--- src/rtl/unpack_rx.sv ---
// unpack_rx: receive-side frame parser for the packed byte stream.
//
// Consumes bytes (pk_data qualified by pk_vld inside the pk_frm envelope),
// recovers the header (cfg_sample, len, utc, ns), re-emits 24-bit x/y/z
// samples and checks sync, length, framing and the mod-256 checksum.
//
// Ports:
//   clk_sys, rst               clock, synchronous active-high reset
//   pk_data/pk_vld/pk_frm      packed byte stream in
//   hdr_sample/len/utc/ns      header fields, updated with hdr_vld pulse
//   smp_x/y/z, smp_idx         sample out, qualified by smp_vld pulse
//   frm_done / frm_err         one pulse per frame, one cycle after pk_frm low
//   err_code                   first error of the frame, held until next start
//   frm_cnt / err_cnt          saturating good/bad frame counters
module unpack_rx #(
  parameter logic [11:0] MAX_LEN = 12'd512,
  parameter logic [7:0]  SYNC0   = 8'hAA,
  parameter logic [7:0]  SYNC1   = 8'h55
) (
  input  logic        clk_sys,
  input  logic        rst,
  input  logic [7:0]  pk_data,
  input  logic        pk_vld,
  input  logic        pk_frm,
  output logic [7:0]  hdr_sample,
  output logic [11:0] hdr_len,
  output logic [31:0] hdr_utc,
  output logic [31:0] hdr_ns,
  output logic        hdr_vld,
  output logic [23:0] smp_x,
  output logic [23:0] smp_y,
  output logic [23:0] smp_z,
  output logic [11:0] smp_idx,
  output logic        smp_vld,
  output logic        frm_done,
  output logic        frm_err,
  output logic [2:0]  err_code,
  output logic [15:0] frm_cnt,
  output logic [15:0] err_cnt
);

  typedef enum logic [2:0] {IDLE, HEAD, LOAD, TAIL, TWAIT, DROP} state_t;

  state_t      state;
  logic        frm_prev;
  logic [3:0]  hcnt;       // header byte index
  logic [3:0]  gcnt;       // byte index within a 9-byte sample group
  logic [11:0] scnt;       // samples emitted in this frame
  logic [7:0]  csum;
  logic [7:0]  sample_sh;
  logic [7:0]  len_hi;
  logic [11:0] len_sh;
  logic [31:0] utc_sh;
  logic [31:0] ns_sh;
  logic [63:0] grp;        // first 8 bytes of the current sample group

  logic        take;
  logic        rise;
  logic [15:0] len_word;
  logic        len_bad;

  assign take     = pk_vld & pk_frm;
  assign rise     = pk_frm & ~frm_prev;
  assign len_word = {len_hi, pk_data};
  assign len_bad  = (len_word[15:12] != 4'd0) || (len_word[11:0] > MAX_LEN);

  function automatic logic [15:0] sat_inc(input logic [15:0] v);
    return (v == 16'hFFFF) ? v : v + 16'd1;
  endfunction

  // Frame parser FSM with registered outputs and counters.
  always_ff @(posedge clk_sys) begin
    // Tracked through reset so a frame already in flight at release is not
    // mistaken for a new start.
    frm_prev <= pk_frm;
    if (rst) begin
      state      <= IDLE;
      hcnt       <= 4'd0;
      gcnt       <= 4'd0;
      scnt       <= 12'd0;
      csum       <= 8'd0;
      sample_sh  <= 8'd0;
      len_hi     <= 8'd0;
      len_sh     <= 12'd0;
      utc_sh     <= 32'd0;
      ns_sh      <= 32'd0;
      grp        <= 64'd0;
      hdr_sample <= 8'd0;
      hdr_len    <= 12'd0;
      hdr_utc    <= 32'd0;
      hdr_ns     <= 32'd0;
      hdr_vld    <= 1'b0;
      smp_x      <= 24'd0;
      smp_y      <= 24'd0;
      smp_z      <= 24'd0;
      smp_idx    <= 12'd0;
      smp_vld    <= 1'b0;
      frm_done   <= 1'b0;
      frm_err    <= 1'b0;
      err_code   <= 3'd0;
      frm_cnt    <= 16'd0;
      err_cnt    <= 16'd0;
    end else begin
      hdr_vld  <= 1'b0;
      smp_vld  <= 1'b0;
      frm_done <= 1'b0;
      frm_err  <= 1'b0;
      case (state)
        IDLE: begin
          if (rise) begin
            err_code <= 3'd0;
            csum     <= 8'd0;
            hcnt     <= 4'd0;
            gcnt     <= 4'd0;
            scnt     <= 12'd0;
            // B0 may arrive in the very cycle the envelope rises.
            if (take) begin
              if (pk_data == SYNC0) begin
                hcnt  <= 4'd1;
                state <= HEAD;
              end else begin
                err_code <= 3'd1;
                state    <= DROP;
              end
            end else begin
              state <= HEAD;
            end
          end
        end
        HEAD: begin
          if (!pk_frm) begin
            err_code <= 3'd3;
            frm_err  <= 1'b1;
            err_cnt  <= sat_inc(err_cnt);
            state    <= IDLE;
          end else if (take) begin
            hcnt <= hcnt + 4'd1;
            if (hcnt >= 4'd2) csum <= csum + pk_data;
            case (hcnt)
              4'd0: if (pk_data != SYNC0) begin
                err_code <= 3'd1;
                state    <= DROP;
              end
              4'd1: if (pk_data != SYNC1) begin
                err_code <= 3'd1;
                state    <= DROP;
              end
              4'd2: sample_sh <= pk_data;
              4'd3: len_hi <= pk_data;
              4'd4: begin
                if (len_bad) begin
                  err_code <= 3'd2;
                  state    <= DROP;
                end else begin
                  len_sh <= len_word[11:0];
                end
              end
              4'd5, 4'd6, 4'd7, 4'd8: utc_sh <= {utc_sh[23:0], pk_data};
              4'd9, 4'd10, 4'd11:     ns_sh  <= {ns_sh[23:0], pk_data};
              4'd12: begin
                hdr_sample <= sample_sh;
                hdr_len    <= len_sh;
                hdr_utc    <= utc_sh;
                hdr_ns     <= {ns_sh[23:0], pk_data};
                hdr_vld    <= 1'b1;
                state      <= (len_sh == 12'd0) ? TAIL : LOAD;
              end
              default: begin
              end
            endcase
          end
        end
        LOAD: begin
          if (!pk_frm) begin
            err_code <= 3'd3;
            frm_err  <= 1'b1;
            err_cnt  <= sat_inc(err_cnt);
            state    <= IDLE;
          end else if (take) begin
            csum <= csum + pk_data;
            if (gcnt == 4'd8) begin
              smp_x   <= grp[63:40];
              smp_y   <= grp[39:16];
              smp_z   <= {grp[15:0], pk_data};
              smp_idx <= scnt;
              smp_vld <= 1'b1;
              scnt    <= scnt + 12'd1;
              gcnt    <= 4'd0;
              if (scnt + 12'd1 == len_sh) state <= TAIL;
            end else begin
              grp  <= {grp[55:0], pk_data};
              gcnt <= gcnt + 4'd1;
            end
          end
        end
        TAIL: begin
          if (!pk_frm) begin
            err_code <= 3'd3;
            frm_err  <= 1'b1;
            err_cnt  <= sat_inc(err_cnt);
            state    <= IDLE;
          end else if (take) begin
            if (pk_data != csum) err_code <= 3'd5;
            state <= TWAIT;
          end
        end
        TWAIT: begin
          if (!pk_frm) begin
            if (err_code == 3'd0) begin
              frm_done <= 1'b1;
              frm_cnt  <= sat_inc(frm_cnt);
            end else begin
              frm_err <= 1'b1;
              err_cnt <= sat_inc(err_cnt);
            end
            state <= IDLE;
          end else if (take && (err_code == 3'd0)) begin
            err_code <= 3'd4;
          end
        end
        DROP: begin
          if (!pk_frm) begin
            frm_err <= 1'b1;
            err_cnt <= sat_inc(err_cnt);
            state   <= IDLE;
          end
        end
        default: state <= IDLE;
      endcase
    end
  end

endmodule
--- config.mk ---
export PLATFORM = ihp-sg13g2
export DESIGN_NAME = unpack_rx
export DESIGN_NICKNAME = d
export VERILOG_FILES = /design/src/rtl/unpack_rx.sv
export SDC_FILE = /design/constraint.sdc
export NUM_CORES = 1
export LEC_CHECK = 0
export BUFFER_PORTS_ARGS = -buffer_cell sg13g2_buf_2
export CORE_MARGIN = 30
export CORE_UTILIZATION = 50
export CTS_BUF_LIST = sg13g2_buf_8
export CTS_CLUSTER_SIZE = 4
export DETAILED_ROUTE_END_ITERATION = 12
export PLACE_DENSITY = 0.81
export SLEW_MARGIN = 10
export SYNTH_ARGS = -nofsm -noshare
export SYNTH_HDL_FRONTEND = slang
export SYNTH_SLANG_ARGS = --single-unit
export TNS_END_PERCENT = 50
--- constraint.sdc ---
create_clock -name clk_sys -period 1.8 [get_ports clk_sys]
set_input_delay 0.27 -clock clk_sys [delete_from_list [all_inputs] [get_ports clk_sys]]
set_output_delay 0.27 -clock clk_sys [all_outputs]
set_load 0.1 [all_outputs]
## Word level (Yosys, flattened, before mapping)

Cells that the tools add are included.
W data, S select, Z words.

- Register bits after elaboration: 387
- Input port bits: 12
- Output and inout bits: 207

- $add $sub $neg: 6
- Order comparisons: 2
- Equal/unequal tests: 50
- Muxes and demuxes: 69
- Bitwise logic cells: 11
- Reduce and logical (&&, ||, !) cells: 35

Operators by type and width:

| cell | count |
|---|---|
| $mux W3 | 27 |
| $mux W16 | 4 |
| $mux W12 | 4 |
| $mux W8 | 6 |
| $reduce_and A4 Y1 | 11 |
| $add A16 B1 Y16 const B | 2 |
| $eq A16 B16 Y1 const B | 2 |
| $pmux W16 S2 | 1 |
| $pmux W3 S5 | 2 |
| $mux W4 | 7 |
| $ne A2 B2 Y1 const B | 14 |
| $eq A4 B4 Y1 const B | 6 |
| $pmux W12 S2 | 1 |
| $pmux W8 S3 | 1 |
| $ne A3 B3 Y1 const B | 6 |
| $eq A4 B3 Y1 const B | 4 |
| $pmux W4 S2 | 2 |
| $reduce_or A4 Y1 | 4 |
| $add A12 B1 Y12 const B | 1 |
| $eq A12 B12 Y1 | 1 |
| $gt A12 B10 Y1 const B | 1 |
| $logic_not A12 Y1 | 1 |
| $ne A4 B4 Y1 const B | 3 |
| $pmux W3 S4 | 1 |
| other kinds (33) | 61 |

## Depth between registers and ports, before layout

Gate-level depths: netlist of run 1.

- Depth in word-level cells: 7
- Depth in mapped cells: 12
- Depth with buffers taken out: 8

## Worst setup path before layout of run 1

Ideal clock, no wire load.

- Path kind: reg-to-reg
- Start point: reg err_cnt[6]
- End point: reg err_cnt[11]
- Library setup time: 0.124 ns
- Arrival: 1.647 ns
- Required time: 1.676 ns
- Slack: 0.029 ns
- Stages on the path, launching flop included: 10
- Clock period less this slack: 1.771 ns
- Cells stage by stage: dfrbpq_1 and4_1 nand3_1 nor4_1 a21oi_2 nor2b_1 buf_2 nor2b_1 xnor2_1 nor2_1

- Longest elaborated chain between the ends: 5

Ends and longest elaborated chain:

| item | RTL line | text |
|---|---|---|
| start, declared | 39 | `output logic [15:0] err_cnt` |
| start signal, assigned | 134 | `err_cnt <= sat_inc(err_cnt);` |
| start signal, assigned | 177 | `err_cnt <= sat_inc(err_cnt);` |
| start signal, assigned | 200 | `err_cnt <= sat_inc(err_cnt);` |
| $add A16 B1 Y16 / $eq A16 B16 Y1 (equally long branches) | 68 | `return (v == 16'hFFFF) ? v : v + 16'd1;` |
| $mux W16 * | 68 |  |
| $mux W16 | 209 | `if (err_code == 3'd0) begin` |
| $mux W16 | 208 | `if (!pk_frm) begin` |
| $pmux W16 S2 * | 108 | `case (state)` |

Every way passes the cells marked *; elsewhere a longest branch is shown, timed or not. The select of a mux whose other input is x is not followed.
A chain may end at the register's enable or synchronous reset.

## Final worst setup path of run 1

- Start point: reg scnt[2]
- End point: reg state[2]

- Longest elaborated chain between the ends: 4

Ends and longest elaborated chain:

| item | RTL line | text |
|---|---|---|
| start, declared | 48 | `logic [11:0] scnt;` |
| start signal, assigned | 187 | `scnt <= scnt + 12'd1;` |
| $add A12 B1 Y12 | 189 | `if (scnt + 12'd1 == len_sh) state <= TAIL;` |
| $eq A12 B12 Y1 | 189 |  |
| $ne A3 B3 Y1 (no source line) | - |  |
| $reduce_and A11 Y1 (no source line) | - |  |
| end signal, assigned | 166 | `state <= (len_sh == 12'd0) ? TAIL : LOAD;` |
| end, declared | 44 | `state_t state;` |

Every way passes these cells.

==> results of run 1 <==
## flip-flops by register name, summed over array words and instances (netlist names), 12 cells and up
name and cells:
grp 64, hdr_ns 32, hdr_utc 32, utc_sh 32
ns_sh 24, smp_x 24, smp_y 24, smp_z 24
err_cnt 16, frm_cnt 16, hdr_len 12, len_sh 12
scnt 12, smp_idx 12
## worst max-delay path by stage
stage,startpoint,end,slack (ns)
CTS,scnt[3],state[2],0.06
finish,scnt[2],state[2],0.11
detailed placement,pk_data[6],len_sh[6],-0.001
global placement,pk_data[6],len_sh[3],0.07
global route,state[0],smp_x[1],-0.005
floorplan,err_cnt[6],err_cnt[11],0.03
## worst max-delay path, cell delays in order (launching register included)
cell	delay, ns
dfrbpq_2	0.21
nand3_1	0.29
nor3_2	0.12
buf_2	0.13
nand2_1	0.09
mux2_1	0.16
nand4_1	0.15
o21ai_1	0.12
nand4_1	0.14
o21ai_1	0.13
## timing repair
| action | CTS | global route |
|---|---|---|
| endpoints found under the setup margin | 0 | 61 |
| setup buffers | 0 | 2 |
| hold buffers | 0 | 0 |
| gates resized for setup | 0 | 7 |
## per-stage QoR
step	std cells	power [µW]	util, %	setup slack (ns)	area (µm²)
floorplan	2387	12900	-	0.0292	35800
global placement	2671	13100	58.6	0.0733	38000
detailed placement	2671	13200	58.6	-0.00102	38000
CTS	2801	21000	63.3	0.0552	41100
global route	2803	21600	63.3	-0.00527	41100
finish	2803	21000	63.3	0.107	41100
## logic make-up (layout without fill, tap and decap cells)
group,Yosys count,in the layout,synth area share (%)
other,1,387,0.0220
DFF,387,387,57.5
buffers and inverters,193,609,5.27
muxes,13,13,0.732
and+or+nand+nor,939,939,22.5
xor gates and xnor gates,44,44,1.94
AOI/OAI and AO/OA,424,424,12.0
## power by group through the flow
stage	Sequential, µW	Combinational, µW	Clock (µW)
after floorplan	12100	825	0
after global placement	12000	1160	0
after detailed placement	12000	1180	0
after CTS	11900	1190	7960
after global routing	11900	1360	8330
final	11900	1240	7910
## layer usage
| metal | up-vias | GRT usage (%) |
|---|---|---|
| Metal3 | 371 | 14.6 |
| Metal4 | 4 | 0.249 |
| Metal1 | 8119 | - |
| Metal5 | - | 0 |
| Metal2 | 7084 | 22.9 |
## Yosys cell counts
| cell | number | area (µm²) |
|---|---|---|
| nor2b_1 | 17 | 154 |
| and2_1 | 41 | 372 |
| nor2_2 | 3 | 32.7 |
| xor2_1 | 20 | 290 |
| or3_1 | 5 | 63.5 |
| inv_2 | 1 | 7.26 |
| or4_1 | 4 | 58.1 |
| nor2_1 | 82 | 595 |
| buf_1 | 110 | 798 |
| nand3_1 | 22 | 200 |
| buf_4 | 11 | 160 |
| o21ai_1 | 60 | 544 |
| dfrbpq_1 | 387 | 19000 |
| and3_1 | 7 | 88.9 |
| nand4_1 | 18 | 196 |
| a22oi_1 | 6 | 65.1 |
| or2_2 | 1 | 10.9 |
| a21oi_1 | 337 | 3060 |
| and4_1 | 4 | 58.1 |
| nor3_1 | 28 | 254 |
| nand3b_1 | 4 | 50.8 |
| a21o_1 | 11 | 140 |
| buf_8 | 15 | 354 |
| nand2b_1 | 31 | 281 |
| tiehi | 1 | 7.26 |
| buf_2 | 31 | 281 |
| nor4_2 | 3 | 65.3 |
| a221oi_1 | 9 | 131 |
| nor4_1 | 13 | 142 |
| nand2_1 | 647 | 4700 |
| xnor2_1 | 24 | 348 |
| mux2_2 | 3 | 59.9 |
| mux2_1 | 10 | 181 |
| nor3_2 | 2 | 32.7 |
| a21oi_2 | 1 | 14.5 |
| inv_1 | 25 | 136 |
| or2_1 | 6 | 54.4 |
| nand2_2 | 1 | 10.9 |
## area by class of cell
class	count	area share, %
sequential	387	46.1
multi-input combinational	1420	29.9
timing repair buffer	453	9.43
clock buffer	129	7.40
tie	387	6.83
inverter	26	0.349
clock inverter	1	0.0132
## cell usage in the layout (no fill, tap or decap), types with 22 or more instances in the layout
master      n
a21oi_1   337
and2_1     40
buf_1     199
buf_2     239
buf_8     134
dfrbpq_1  386
inv_1      26
nand2_1   646
nand2b_1   31
nand3_1    22
nor2_1     82
nor3_1     26
o21ai_1    60
tiehi     387
xnor2_1    24
==> impl_metrics.yaml, run 1 <==
outcome:
  status: "complete, but fails checks"
  violations: "fanout limit"
drt:
  drtAntennaViolNets: 0
  drc_errors: 0
  first_pass_iters: 5
  vias: 15600
  wl_metal4_um: 2270
  metal2_length_um: 37200
  viasPerCell: 5.56
  drt_iter0_markers: 838
  drt_wl_total_um: 71200
  wl_metal3_um: 31800
  maxUsedRoutingLayer: "Metal5"
  wire_per_inst_um: 25.4
timing:
  tightest_slew_ns: 0.367
  finalSetupViolations: 0
  slew_viol_final: 0
  fin_crit_ns: 1.69
  min_period_over_period_pct: 94.1
  relSlewSlack_pct: 85.4
  holdWs_ns: 0.147
  drv_fanout: 1
  fmax_mhz: 591
  fin_tns_setup_ns: 0
  finClkSkew_ns: 0.0156
  hold_viol_final: 0
clock_tree:
  clk_pin_slew_ns: 0.03
  cts_tree: "built"
  numCtsBuffers: 114
  cts_buffer_depth: 3
  cts.sinks: 387
  cts_root_buf: "buf_8"
  clkLatencyLatePin_ns: 0.36
  cts_max_level: 4
final_layout:
  nFillCells: 3245
  nets: 2801
  syn_to_final_growth_pct: 24.8
  seq_area_um2: 19000
  multi_input_area_um2: 12300
  drive_gt1_share_pct: 14.4
  antennaDiodeCount: 0
critical_path:
  ff2ff_setup_slack_ns: 0.11
  start_kind: "flip-flop"
  cp_max_fo: 7
  r2r_start: "scnt[2]"
  crit_path_end_kind: "flip-flop"
  crit_type: "reg -> reg"
  critPathRequiredTime_ns: 2.02
  r2r_cells: 9
  arrival_ns: 1.92
  reg2reg_to: "state[2]"
power:
  p_per_area_nw_per_um2: 512
  clockPowerShare_pct: 37.6
  irDropWorstVdd_mv: 22.6
  internal-power_uw: 17400
  p_leak_uw: 1.72
  pwr-share-comb_pct: 5.9
  switchingPower_uw: 3660
  swShare_pct: 17.4
  seqPwrFrac_pct: 56.5
run:
  max-cap-violations: 0
global_routing:
  gr-usage-all-layers_pct: 9.22
  grt_pass1_wl_um: 109000
  antenna_found_initial: 0
  grt_overflow: 0
  grt_max_degree: 17
  grt_pass1_vias: 16000
place:
  hpwl_um: 55800
  io_buffers: 218
  place.gp.congestion: 0.558
floorplanning:
  design.core.area_um2: 64900
  die_h_um: 317
  dieWidth_um: 317
  start_util_pct: 50.8
  num_tap_cells: 0
  dieArea_um2: 100000
  placementRows: 67
  ios: 219
synth:
  avgSynthCellArea_um2: 16.5
  ys_seq_area_share_pct: 57.5
  synth_area_um2: 32900
  yosys_warnings: 1
  ys_seq_elements: 387
  syn-instance-count: 2001
  yosys.cell_types.count: 38
hold_path:
  hp-class: "in -> reg"
  min_path_cells: 3
  worstHoldEndpoint: "grp[0]"
  hold_start: "pk_data[0]"
Power figures use the tool's default switching activity.
==> inputs of run 2 (changes only) <==
Settings changed: CELL_PAD_IN_SITES_DETAIL_PLACEMENT set to 0, CELL_PAD_IN_SITES_GLOBAL_PLACEMENT set to 1, CORE_UTILIZATION 50 to 48, PLACE_DENSITY 0.81 to 0.85.
==> run 2 against run 1 <==
  * The flow still finishes with violations (fanout limit)
  * Worst hold slack improved by 0.010 ns
  * Final area rose by 0.38%
  * Setup slack improved by 0.039 ns
  * Via count fell by 3.0%
  * Die area rose by 3.4%
  * Power fell by 0.15%
  * First-iteration DRC count fell by 28%
  * Critical endpoint is now state[0]
  * Core utilization fell by 2.9 points
==> impl_metrics.yaml, run 2 (synthesis gave the netlist of run 1 again) <==
power:
  clockPowerShare_pct: 37.6
  irDropWorstVdd_mv: 11.8
  internal-power_uw: 17400
  p_per_area_nw_per_um2: 509
  seqPwrFrac_pct: 56.6
  swShare_pct: 17.3
  switchingPower_uw: 3630
  p_leak_uw: 1.89
  pwr-share-comb_pct: 5.9
final_layout:
  nets: 2813
  nFillCells: 3607
  largest_register_ffs: 64
  final_cell_mix: "nand2_1 (647), tiehi (387), dfrbpq_1 (386)"
  top_register: "grp"
  antennaDiodeCount: 0
  multi_input_area_um2: 12300
  postLayoutCellArea_um2: 41300
  drive_gt1_share_pct: 14.6
  final_util_pct: 60.5
  seq_area_um2: 19000
  layout_commonest_cell: "nand2_1"
  syn_to_final_growth_pct: 25.2
critical_path:
  cp-endpoint: "state[0]"
  ff2ff_setup_slack_ns: 0.15
  crit_type: "reg -> reg"
  critPathRequiredTime_ns: 2.03
  crit_path_end_kind: "flip-flop"
  arrival_ns: 1.88
  cp_max_fo: 6
  cp-startpoint: "scnt[2]"
  r2r_start: "scnt[2]"
  r2r_cells: 8
  reg2reg_to: "state[0]"
  start_kind: "flip-flop"
drt:
  first_pass_iters: 4
  drtAntennaViolNets: 0
  drc_errors: 0
  viasPerCell: 5.37
  wl_metal4_um: 1180
  vias: 15100
  wire_per_inst_um: 24.3
  wl_metal3_um: 30600
  metal2_length_um: 36700
  drt_wl_total_um: 68400
  drt_iter0_markers: 607
clock_tree:
  cts_buffer_depth: 3
  holdBufCountCts: 0
  cts_root_buf: "buf_8"
  clkLatencyLatePin_ns: 0.36
  cts.sinks: 387
  cts_tree: "built"
  numCtsBuffers: 114
  cts_max_level: 4
  clk_pin_slew_ns: 0.03
timing:
  finClkSkew_ns: 0.00745
  tightest_slew_ns: 0.331
  fin_tns_setup_ns: 0
  relSlewSlack_pct: 86.8
  holdWs_ns: 0.157
  rsz0062_at_grt: "no"
  slew_viol_final: 0
  hold_viol_final: 0
  min_period_over_period_pct: 91.9
  fmax_mhz: 604
  finalSetupViolations: 0
  fin_crit_ns: 1.65
  drv_fanout: 1
floorplanning:
  dieArea_um2: 104000
  die_h_um: 322
  placementRows: 69
  start_util_pct: 48.3
  dieWidth_um: 322
  num_tap_cells: 0
  ios: 219
  design.core.area_um2: 68200
global_routing:
  grt_overflow: 0
  grt_pass1_vias: 15800
  grt_max_degree: 17
  antenna_found_initial: 0
  gr-usage-all-layers_pct: 8.59
  grt_pass1_wl_um: 106000
outcome:
  violations: "fanout limit"
  status: "complete, but fails checks"
hold_path:
  hp-class: "in -> reg"
place:
  place.gp.congestion: 0.533
  hpwl_um: 54300
  place_area_um2: 38200
  io_buffers: 218
run:
  max-cap-violations: 0
-- run 2: cell count changes in the layout (fill, tap and decap cells not counted), moves of 2 or more --
| cell | previous run | this run |
|---|---|---|
| buf_2 | 239 | 244 |
| buf_4 | 10 | 14 |
| buf_8 | 134 | 137 |
| nor3_1 | 26 | 28 |
| nor3_2 | 4 | 2 |
-- run 2: metrics by stage --
stage	setup slack (ns)	power, µW	std cells
2_1_floorplan	0.0292	12900	2387
3_3_place_gp	0.148	13200	2679
3_5_place_dp	0.0655	13200	2681
4_1_cts	0.0575	21100	2811
5_1_grt	0.00287	21600	2815
6_report	0.145	21000	2815
-- run 2: cell type report --
type,count,area share (%)
Clock buffer,129,7.37
Multi-Input combinational cell,1420,29.7
Sequential cell,387,46.0
Timing Repair Buffer,465,9.81
Tie cell,387,6.81
Inverter,26,0.347
Clock inverter,1,0.0132
-- run 2: per-layer routing --
| metal | vias up | share of wire, % | global-route usage (%) |
|---|---|---|---|
| Metal1 | 8132 | - | - |
| Metal2 | 6784 | 54 | 21.2 |
| Metal3 | 194 | 45 | 13.9 |
| Metal4 | 2 | 1.7 | 0.0164 |
| Metal5 | - | 0.032 | 0 |
-- run 2: power by group through the flow --
stage	Clock, µW	Combinational [µW]	Sequential, µW
final	7890	1230	11900
after CTS	7980	1200	11900
after floorplan	0	825	12100
after detailed placement	0	1200	12000
after global routing	8340	1360	11900
after global placement	0	1190	12000
-- run 2: how the worst min path moves through the flow --
stage                 startpoint  slack (ns)  depth (start not counted)             to
CTS                   pk_data[2]        0.12                          3       smp_z[2]
global route          pk_data[3]        0.12                          3       smp_z[3]
global placement    sample_sh[2]        0.28                          2  hdr_sample[2]
finish                pk_data[2]        0.16                          3       smp_z[2]
floorplan              ns_sh[16]        0.27                          2     hdr_ns[24]
detailed placement    utc_sh[26]        0.29                          2    hdr_utc[26]
-- run 2: worst max-delay path, stage by stage (launching register included) --
cell and delay [ns]:
dfrbpq_1 0.24, nand3_1 0.21, nor3_2 0.25, nand2_1 0.15, mux2_1 0.17, nand4_1 0.11
o21ai_1 0.13, nand4_1 0.16, o21ai_1 0.11
-- run 2: what timing repair did --
action | 4_1_cts | 5_1_grt
setup buffers | 0 | 4
endpoints found under the setup margin | 0 | 26
gates resized for setup | 0 | 5
==> inputs of run 3 (changes only) <==
Settings changed: CORE_UTILIZATION 48 to 43, PLACE_DENSITY 0.85 to 0.8.
Clock period 1.8 ns to 1.52 ns, I/O delays scaled along.
==> run 3 against run 2 <==
  * Routed wire length rose by 4.9%
  * The flow still finishes with violations (fanout limit)
  * Flip-flop and latch count stayed put
  * Cell count is 3.8% higher
  * Setup slack worse by 0.13 ns
  * Register-to-register slack got worse by 0.13 ns
  * Largest cell class unchanged
  * Worst hold slack better by 0.029 ns
  * Clock power up 20%
  * Sequential share of layout area down 1.4 points
  * Critical path type unchanged
==> impl_metrics.yaml, run 3 (synthesis gave the netlist of run 1 again) <==
drt:
  wl_metal4_um: 1360
  drc_errors: 0
  vias: 15400
  wl_metal3_um: 33000
  wire_per_inst_um: 24.6
  drtAntennaViolNets: 0
  drt_iter0_markers: 571
  viasPerCell: 5.28
  first_pass_iters: 4
  metal2_length_um: 37500
  drt_wl_total_um: 71800
final_layout:
  drive_gt1_share_pct: 16.7
  syn_to_final_growth_pct: 29.3
  final_cell_mix: "nand2_1 (645), tiehi (387), dfrbpq_1 (366)"
  top_register: "grp"
  antennaDiodeCount: 0
  nFillCells: 4264
  multi_input_area_um2: 12300
  nets: 2907
  seq_area_um2: 19000
  layout_commonest_cell: "nand2_1"
  largest_register_ffs: 64
floorplanning:
  design.core.area_um2: 76300
  placementRows: 73
  dieWidth_um: 337
  die_h_um: 337
  start_util_pct: 43.2
  ios: 219
  num_tap_cells: 0
  dieArea_um2: 113000
power:
  clockPowerShare_pct: 37.7
  p_per_area_nw_per_um2: 592
  total_power_uw: 25200
  pwr-share-comb_pct: 6.4
  p_leak_uw: 2.31
  irDropWorstVdd_mv: 25.8
  swShare_pct: 17.7
  internal-power_uw: 20700
  seqPwrFrac_pct: 55.9
  switchingPower_uw: 4470
critical_path:
  path_cells: "and4_2 -> and2_1 -> nand4_1 -> a221oi_1 -> nand4_1 -> o21ai_1 -> nand4_1 -> o21ai_1"
  critPathSlowestCell: "and4_2"
  cp_max_fo: 5
  cp_slowest_stage_delay_ns: 0.22
  crit_path_end_kind: "flip-flop"
  cp_top_family: "simple AND/OR/NAND/NOR gates"
  start_kind: "flip-flop"
  critPathRequiredTime_ns: 1.75
  arrival_ns: 1.73
  crit_type: "reg -> reg"
  path_buf_inv: 0
  crit_top_cell: "nand4_1"
global_routing:
  antenna_found_initial: 0
  grt_max_degree: 17
  grt_pass1_vias: 16200
  grt_overflow: 0
  grt_pass1_wl_um: 111000
  gr-usage-all-layers_pct: 8.24
clock_tree:
  cts.sinks: 387
  cts_buffer_depth: 3
  cts_tree: "built"
  cts_max_level: 4
  numCtsBuffers: 114
  cts_root_buf: "buf_8"
  clkLatencyLatePin_ns: 0.37
  clk_pin_slew_ns: 0.03
outcome:
  violations: "fanout limit"
  status: "complete, but fails checks"
timing:
  finalSetupViolations: 0
  slew_viol_final: 0
  hold_viol_final: 0
  relSlewSlack_pct: 87.7
  fin_crit_ns: 1.50
  fin_tns_setup_ns: 0
  rsz0062_at_grt: "yes"
  tightest_slew_ns: 0.309
  finClkSkew_ns: 0.0136
  fmax_mhz: 665
  min_period_over_period_pct: 98.9
  drv_fanout: 1
place:
  place.gp.congestion: 0.527
  hpwl_um: 56700
  io_buffers: 218
hold_path:
  hp-class: "in -> reg"
run:
  max-cap-violations: 0
## run 3: layout make-up
class	instances	share of cell area [%]
clock buffer	129	7.14
clock inverter	15	0.192
tie	387	6.59
timing repair buffer	559	12.2
inverter	26	0.337
multi-input combinational	1420	29.0
sequential	387	44.6
## run 3: timing repair
item,in CTS,in global routing
endpoints found under the setup margin,4,201
gates resized for setup,6,21
hold buffers,1,0
setup buffers,5,11
hold endpoints to repair,1,0
pin swaps,8,17
## run 3: worst reg2reg max path, delay by kind of cell (launching register included)
family	cells	stage delay [ns]
AND/OR/NAND/NOR	5	0.77
AO/OA/AOI/OAI	3	0.42
flip-flops	1	0.20
## run 3: path summary, 6_finish.rpt
check                           cells after the start  startpoint  slack [ns]          end
worst max-delay path                                8     scnt[2]        0.02     state[2]
worst min-delay path                                3         rst        0.19    len_sh[3]
worst max register to register                      8     scnt[2]        0.02     state[2]
worst min register to register                      2  utc_sh[27]        0.29  hdr_utc[27]
## run 3: stage by stage
step / hold WS (ns) / cell area (µm²) / worst slack [ns] / utilization [%] / cells
2_1_floorplan: 0.260 / 35800 / -0.0129 / - / 2387
3_3_place_gp: 0.286 / 39200 / -0.0503 / 51.4 / 2762
3_5_place_dp: 0.289 / 39200 / -0.0948 / 51.4 / 2762
4_1_cts: 0.152 / 42400 / 0.0131 / 55.6 / 2912
5_1_grt: 0.148 / 42600 / -0.109 / 55.8 / 2923
6_report: 0.186 / 42600 / 0.0169 / 55.8 / 2923
## run 3: metal layers
metal | vias up | track usage (%)
Metal4 | 2 | 0.120
Metal1 | 8336 | -
Metal5 | - | 0
Metal3 | 218 | 13.7
Metal2 | 6889 | 19.8
## run 3: power by group through the flow
| stage | Clock, µW | Combinational (µW) | Sequential, µW |
|---|---|---|---|
| floorplan | 0 | 976 | 14300 |
| global placement | 0 | 1530 | 14200 |
| detailed placement | 0 | 1540 | 14200 |
| CTS | 9590 | 1560 | 14100 |
| global route | 10000 | 1780 | 14100 |
| finish | 9500 | 1610 | 14100 |
